### src/rtl/seg7_scan_reader.sv
// ---------------------------------------------------------------------------
// seg7_scan_reader
//
// Reader side of a multiplexed, active-low 7-segment display bus. The
// anode-select and segment lines driven by a display scanner are registered
// every cycle. A pattern is captured only after it has stayed identical for
// STABLE_CYCLES consecutive samples. When captured, it is decoded back to
// BCD and written into a per-digit shadow of what the panel currently shows.
//
// Ports:
//   iClk        system clock (all state updates on its rising edge)
//   iRst_n      synchronous active-low reset
//   iAn         anode selects, active-low, bit i low selects digit i
//   iSeg        segment bus, active-low, bit order {g,f,e,d,c,b,a}
//   iClrErr     clears the sticky error flag
//   oDigits     decoded value of digit i on bits [4i+3:4i]
//               (4'hF = blank, 4'hE = illegal pattern)
//   oValidMask  bit i high when slot i holds a numeral 0-9
//   oUpdate     one-cycle pulse following every capture
//   oErr        sticky flag, set when an illegal segment pattern is captured
// ---------------------------------------------------------------------------
module seg7_scan_reader #(
   parameter int DIGITS        = 8,
   parameter int STABLE_CYCLES = 4
) (
   input  logic                  iClk,
   input  logic                  iRst_n,
   input  logic [DIGITS-1:0]     iAn,
   input  logic [6:0]            iSeg,
   input  logic                  iClrErr,
   output logic [4*DIGITS-1:0]   oDigits,
   output logic [DIGITS-1:0]     oValidMask,
   output logic                  oUpdate,
   output logic                  oErr
);

   localparam int              SAMPLE_W   = DIGITS + 7;
   localparam logic [3:0]      STABLE_LIM = 4'(STABLE_CYCLES);
   localparam logic [DIGITS-1:0] AN_ONE   = DIGITS'(1);

   logic [SAMPLE_W-1:0] sample_q, sample_d;
   logic [SAMPLE_W-1:0] prev_q, prev_d;
   logic [3:0]          run_q, run_d;
   logic                captured_q, captured_d;
   logic [4*DIGITS-1:0] digits_q, digits_d;
   logic [DIGITS-1:0]   valid_q, valid_d;
   logic                update_q, update_d;
   logic                err_q, err_d;

   logic [DIGITS-1:0]   an_sel;
   logic [6:0]          seg;
   logic                anode_legal;
   logic                same_sample;
   logic                capture;
   logic [3:0]          dec_val;
   logic                dec_valid;
   logic                dec_illegal;

   // Input sampling stage: the raw buses are registered every cycle, so
   // every later decision works on a clean, synchronous copy. The previous
   // sample is kept so the run counter can detect an unchanged pattern.
   always_comb begin
      sample_d = {iAn, iSeg};
      prev_d   = sample_q;
   end

   // Anode legality and the segment decode table. The anode bus is
   // inverted so the selected digit becomes a one-hot vector; a sample is
   // legal only when exactly one bit is set. The x & (x-1) trick clears the
   // lowest set bit, so a zero result means at most one bit was set.
   always_comb begin
      an_sel      = ~sample_q[SAMPLE_W-1:7];
      seg         = sample_q[6:0];
      anode_legal = (an_sel != '0) && ((an_sel & (an_sel - AN_ONE)) == '0);
      same_sample = (sample_q == prev_q);

      dec_val     = 4'hE;
      dec_valid   = 1'b0;
      dec_illegal = 1'b0;
      case (seg)
         7'b1000000: begin dec_val = 4'd0; dec_valid = 1'b1; end
         7'b1111001: begin dec_val = 4'd1; dec_valid = 1'b1; end
         7'b0100100: begin dec_val = 4'd2; dec_valid = 1'b1; end
         7'b0110000: begin dec_val = 4'd3; dec_valid = 1'b1; end
         7'b0011001: begin dec_val = 4'd4; dec_valid = 1'b1; end
         7'b0010010: begin dec_val = 4'd5; dec_valid = 1'b1; end
         7'b0000010: begin dec_val = 4'd6; dec_valid = 1'b1; end
         7'b1111000: begin dec_val = 4'd7; dec_valid = 1'b1; end
         7'b0000000: begin dec_val = 4'd8; dec_valid = 1'b1; end
         7'b0010000: begin dec_val = 4'd9; dec_valid = 1'b1; end
         7'b1111111: begin dec_val = 4'hF; end
         default:    begin dec_val = 4'hE; dec_illegal = 1'b1; end
      endcase
   end

   // Dwell tracking. A non-legal sample (blanking or several anodes low)
   // restarts everything. A changed legal pattern starts a new dwell with
   // a count of one. An unchanged legal pattern counts up and saturates.
   // The captured flag makes each dwell capture exactly once, even when
   // the scanner lingers far longer than STABLE_CYCLES.
   always_comb begin
      run_d      = run_q;
      captured_d = captured_q;
      capture    = 1'b0;

      if (!anode_legal) begin
         run_d      = 4'd0;
         captured_d = 1'b0;
      end else if (!same_sample) begin
         run_d      = 4'd1;
         captured_d = 1'b0;
      end else if (run_q != STABLE_LIM) begin
         run_d = run_q + 4'd1;
      end

      if (anode_legal && same_sample && (run_d == STABLE_LIM) && !captured_q) begin
         capture    = 1'b1;
         captured_d = 1'b1;
      end
   end

   // Shadow update. Only the slot whose anode is selected is written; all
   // other slots keep their value. The error flag is sticky, and a new
   // illegal capture takes priority over a clear on the same edge so that
   // no error event can be lost.
   always_comb begin
      digits_d = digits_q;
      valid_d  = valid_q;
      for (int i = 0; i < DIGITS; i++) begin
         if (capture && an_sel[i]) begin
            digits_d[4*i +: 4] = dec_val;
            valid_d[i]         = dec_valid;
         end
      end

      update_d = capture;

      if (capture && dec_illegal) begin
         err_d = 1'b1;
      end else if (iClrErr) begin
         err_d = 1'b0;
      end else begin
         err_d = err_q;
      end
   end

   // State registers with synchronous active-low reset. The sample
   // registers reset to all ones, which reads as a blanked, non-legal bus.
   always_ff @(posedge iClk) begin
      if (!iRst_n) begin
         sample_q   <= '1;
         prev_q     <= '1;
         run_q      <= 4'd0;
         captured_q <= 1'b0;
         digits_q   <= '1;
         valid_q    <= '0;
         update_q   <= 1'b0;
         err_q      <= 1'b0;
      end else begin
         sample_q   <= sample_d;
         prev_q     <= prev_d;
         run_q      <= run_d;
         captured_q <= captured_d;
         digits_q   <= digits_d;
         valid_q    <= valid_d;
         update_q   <= update_d;
         err_q      <= err_d;
      end
   end

   assign oDigits    = digits_q;
   assign oValidMask = valid_q;
   assign oUpdate    = update_q;
   assign oErr       = err_q;

endmodule

### config.mk
export PLATFORM = ihp-sg13g2
export DESIGN_NAME = seg7_scan_reader
export DESIGN_NICKNAME = d
export VERILOG_FILES = /design/src/rtl/seg7_scan_reader.sv
export SDC_FILE = /design/constraint.sdc
export NUM_CORES = 1
export LEC_CHECK = 0
export BUFFER_PORTS_ARGS = -buffer_cell sg13g2_buf_2
export CAP_MARGIN = 20
export CORE_UTILIZATION = 33
export DETAILED_ROUTE_END_ITERATION = 6
export GPL_TIMING_DRIVEN = 0
export HOLD_SLACK_MARGIN = 0.08
export PLACE_DENSITY_LB_ADDON = 0.3
export SKIP_CTS_REPAIR_TIMING = 1
export SLEW_MARGIN = 20
export SYNTH_ARGS = -nofsm -noshare
export SYNTH_HDL_FRONTEND = slang
export SYNTH_SLANG_ARGS = --single-unit
### constraint.sdc
create_clock -name iClk -period 1.45 [get_ports iClk]
set_input_delay 0.29 -clock iClk [delete_from_list [all_inputs] [get_ports iClk]]
set_output_delay 0.29 -clock iClk [all_outputs]
set_load 0.01 [all_outputs]
==> impl_metrics.env <==
export IMPL_yosysMostFrequentCell="dfrbpq_1"
export IMPL_drv_cap=0
export IMPL_min_path_type="input port to register"
export IMPL_grt_max_degree=17
export IMPL_maxSlewHeadroom=0.923
export IMPL_drtPass1Iterations=4
export IMPL_ant_nets=0
export IMPL_swShare=0.160
export IMPL_outcome="finished with violations"
export IMPL_ys_ff_latch=77
export IMPL_skew_ns=0.00746
export IMPL_metal2_usage=0.128
export IMPL_rsz0062_at_grt="yes"
export IMPL_critical_path_max_fanout=8
export IMPL_finalMaxSlewViolations=0
export IMPL_drt_total_wl_microns=11500
export IMPL_drv_fanout=1
export IMPL_yosysWarnings=1
export IMPL_num_io_pins=60
export IMPL_clk_pin_slew_ns=0.03
export IMPL_clk_latency_ns=0.29
export IMPL_layout_setup_ws_ns=-0.0415
export IMPL_antenna_found_initial=0
export IMPL_switchingPower_mw=0.848
export IMPL_path_class="register to register"
export IMPL_synth_ff_type="dfrbpq_1"
export IMPL_combPwrFrac=0.035
export IMPL_rows=36
export IMPL_final_cell_area_sq_um=8690
export IMPL_synthTopCellsByArea="dfrbpq_1 58%, mux2_1 11%, nand2b_1 8.5%"
export IMPL_grt_pass1_wl_microns=18300
export IMPL_syn2layout_area_growth_pct=34.2
export IMPL_cp_slowest_cell="nor4_2"
export IMPL_startpoint_type="register"
export IMPL_grtUsageTotal=0.0539
export IMPL_seq_area_sq_um=3790
export IMPL_routabilityCongestion=0.479
export IMPL_cts_tree="built"
export IMPL_worst_pin_slew_ns=0.193
export IMPL_p_leak_nw=707
export IMPL_fill_cells=1110
export IMPL_grt_pass1_vias=2664
export IMPL_cp_required_ns=1.63
export IMPL_die_height_microns=175
export IMPL_ctsRootBufferMaster="buf_8"
export IMPL_crit_buf_inv=4
export IMPL_dp_slack_ns=-0.308
export IMPL_busiest_layer="Metal2"
export IMPL_postSynthAreaPerCell_sq_um=20.8
export IMPL_clock_fmax_mhz=670
export IMPL_critPathArrivalTime_ns=1.67
export IMPL_start_util=0.341
export IMPL_drc=0
export IMPL_cts_max_level=4
export IMPL_ys_seq_area_frac=0.583
export IMPL_vdd_drop_max_mv=10.9
export IMPL_powerDensity_nw_per_um2=611
export IMPL_syn_inst=312
export IMPL_port_buffer_count=59
export IMPL_num_vias=2491
export IMPL_cts_sinks=77
export IMPL_final_layout_size_suffix_gt1_frac=0.235
export IMPL_wl_per_cell_microns=23.2
export IMPL_slowest_delay_ns=0.21
export IMPL_fin_crit_sh=1.03
export IMPL_cts_buffers=17
export IMPL_yosysTopAreaCell="dfrbpq_1"
export IMPL_core_area_sq_um=19000
export IMPL_place_area_sq_um=7630
export IMPL_pwr_share_seq=0.517
export IMPL_yosysUniqueCellTypes=34
export IMPL_synth_area_sq_um=6480
export IMPL_synth_common_cells="77 x dfrbpq_1, 61 x nand2b_1, 40 x mux2_1"
export IMPL_p_int_mw=4.46
export IMPL_crit_family="simple AND/OR/NAND/NOR gates"
export IMPL_antennaDiodeCount=0
export IMPL_die_area_sq_um=30700
export IMPL_overflow=0
export IMPL_worstPathCellList="buf_8, xnor2_1, nand4_1, nor4_2, nand4_1, buf_4, buf_1, nor2_2, buf_8, mux2_1"
export IMPL_multiInputGateArea_sq_um=2450
export IMPL_crit_path_end_kind="register"
export IMPL_cts_buffer_depth=2
export IMPL_die_w_microns=175
export IMPL_global_route_usage_metal4=0
export IMPL_synth_top_area_share=0.583
export IMPL_fin_crit_ns=1.49
export IMPL_finalHoldViolCount=0
export IMPL_totalPowerFinal_mw=5.31
export IMPL_fin_nets=511
export IMPL_vias_per_cell=5.04
export IMPL_finalHoldWorstSlack_ns=0.152
export IMPL_drt_iter0_drc=88
export IMPL_violations="max-fanout violations, negative setup slack"
export IMPL_finalSetupViolCount=20
export IMPL_n_tap_cell=0
export IMPL_hpwlAfterDp_microns=8480
export IMPL_grt_use_metal3=0.0915
export IMPL_p_clk_frac=0.448
==> cell families (layout without fill, tap and decap cells) <==
| kind of cell | after synthesis | after routing | share of synthesized area |
|---|---|---|---|
| other | 1 | 77 | 0.00112 |
| DFF | 77 | 77 | 0.583 |
| and+or+nand+nor | 140 | 140 | 0.203 |
| AOI/OAI and AO/OA | 15 | 15 | 0.0227 |
| muxes | 40 | 40 | 0.112 |
| buffers and inverters | 21 | 127 | 0.0378 |
| xor gates and xnor gates | 18 | 18 | 0.0403 |
==> power by group through the flow <==
stage                     sequential, mW  clock, mW  combinational (mW)
after floorplan                     2.75          0               0.126
after global placement              2.76          0               0.163
after detailed placement            2.76          0               0.171
after CTS                           2.74       2.42               0.172
after global routing                2.75       2.50               0.213
final                               2.75       2.38               0.189
==> flip-flops by register name, summed over array words and instances (netlist names) <==
register    count
captured_q      1
oDigits        32
oErr            1
oUpdate         1
oValidMask      8
prev_d         15
prev_q         15
run_q           4
==> cells in the final DEF (no fill, tap or decap), types with 8 or more instances in the layout <==
cell type | Yosys | routed
tiehi | 1 | 77
dfrbpq_1 | 77 | 65
buf_2 | 2 | 62
nand2b_1 | 61 | 61
mux2_1 | 40 | 40
buf_1 | 3 | 23
buf_16 | 0 | 17
xnor2_1 | 16 | 16
nand2_1 | 14 | 13
and2_1 | 12 | 12
dfrbpq_2 | 0 | 12
buf_8 | 2 | 10
nand3_1 | 10 | 10
inv_1 | 5 | 8
nor2_1 | 8 | 8
nor2_2 | 8 | 8
==> path summary, 6_finish.rpt <==
path	startpoint	to	slack [ns]	cells after the start
worst min-delay path	iAn[0]	prev_d[7]	0.15	2
worst max-delay path	prev_d[11]	oDigits[0]	-0.04	10
worst max register to register	prev_d[11]	oDigits[0]	-0.04	10
worst min register to register	captured_q	captured_q	0.29	2
==> per-stage QoR <==
stage	std cells	TNS, ns	util
after floorplan	388	0	-
after global placement	447	-5.64	0.398
after detailed placement	456	-14.51	0.401
after CTS	476	-12.25	0.442
after global routing	494	-4.30	0.457
final	494	-0.350	0.457
==> final cells by class <==
cell class / count / share of cell area
Tie cell: 77 / 0.0643
Clock inverter: 3 / 0.00188
Multi-Input combinational cell: 213 / 0.283
Sequential cell: 77 / 0.437
Inverter: 5 / 0.00313
Buffer: 15 / 0.0244
Clock buffer: 17 / 0.0862
Timing Repair Buffer: 87 / 0.101
==> metal layers <==
layer   wire length, microns  up-vias  part of all wire
Metal1                     -     1393                 -
Metal5                     0        -                 0
Metal4                   120        0             0.010
Metal2                  5970     1071              0.52
Metal3                  5380       27              0.47
==> worst reg2reg max path, stage by stage, from the launching register on <==
cell and delay, ns:
dfrbpq_1 0.19, buf_8 0.08, xnor2_1 0.08, nand4_1 0.16, nor4_2 0.21, nand4_1 0.14
buf_4 0.14, buf_1 0.08, nor2_2 0.06, buf_8 0.09, mux2_1 0.15
(Power assumes the default switching activity.)
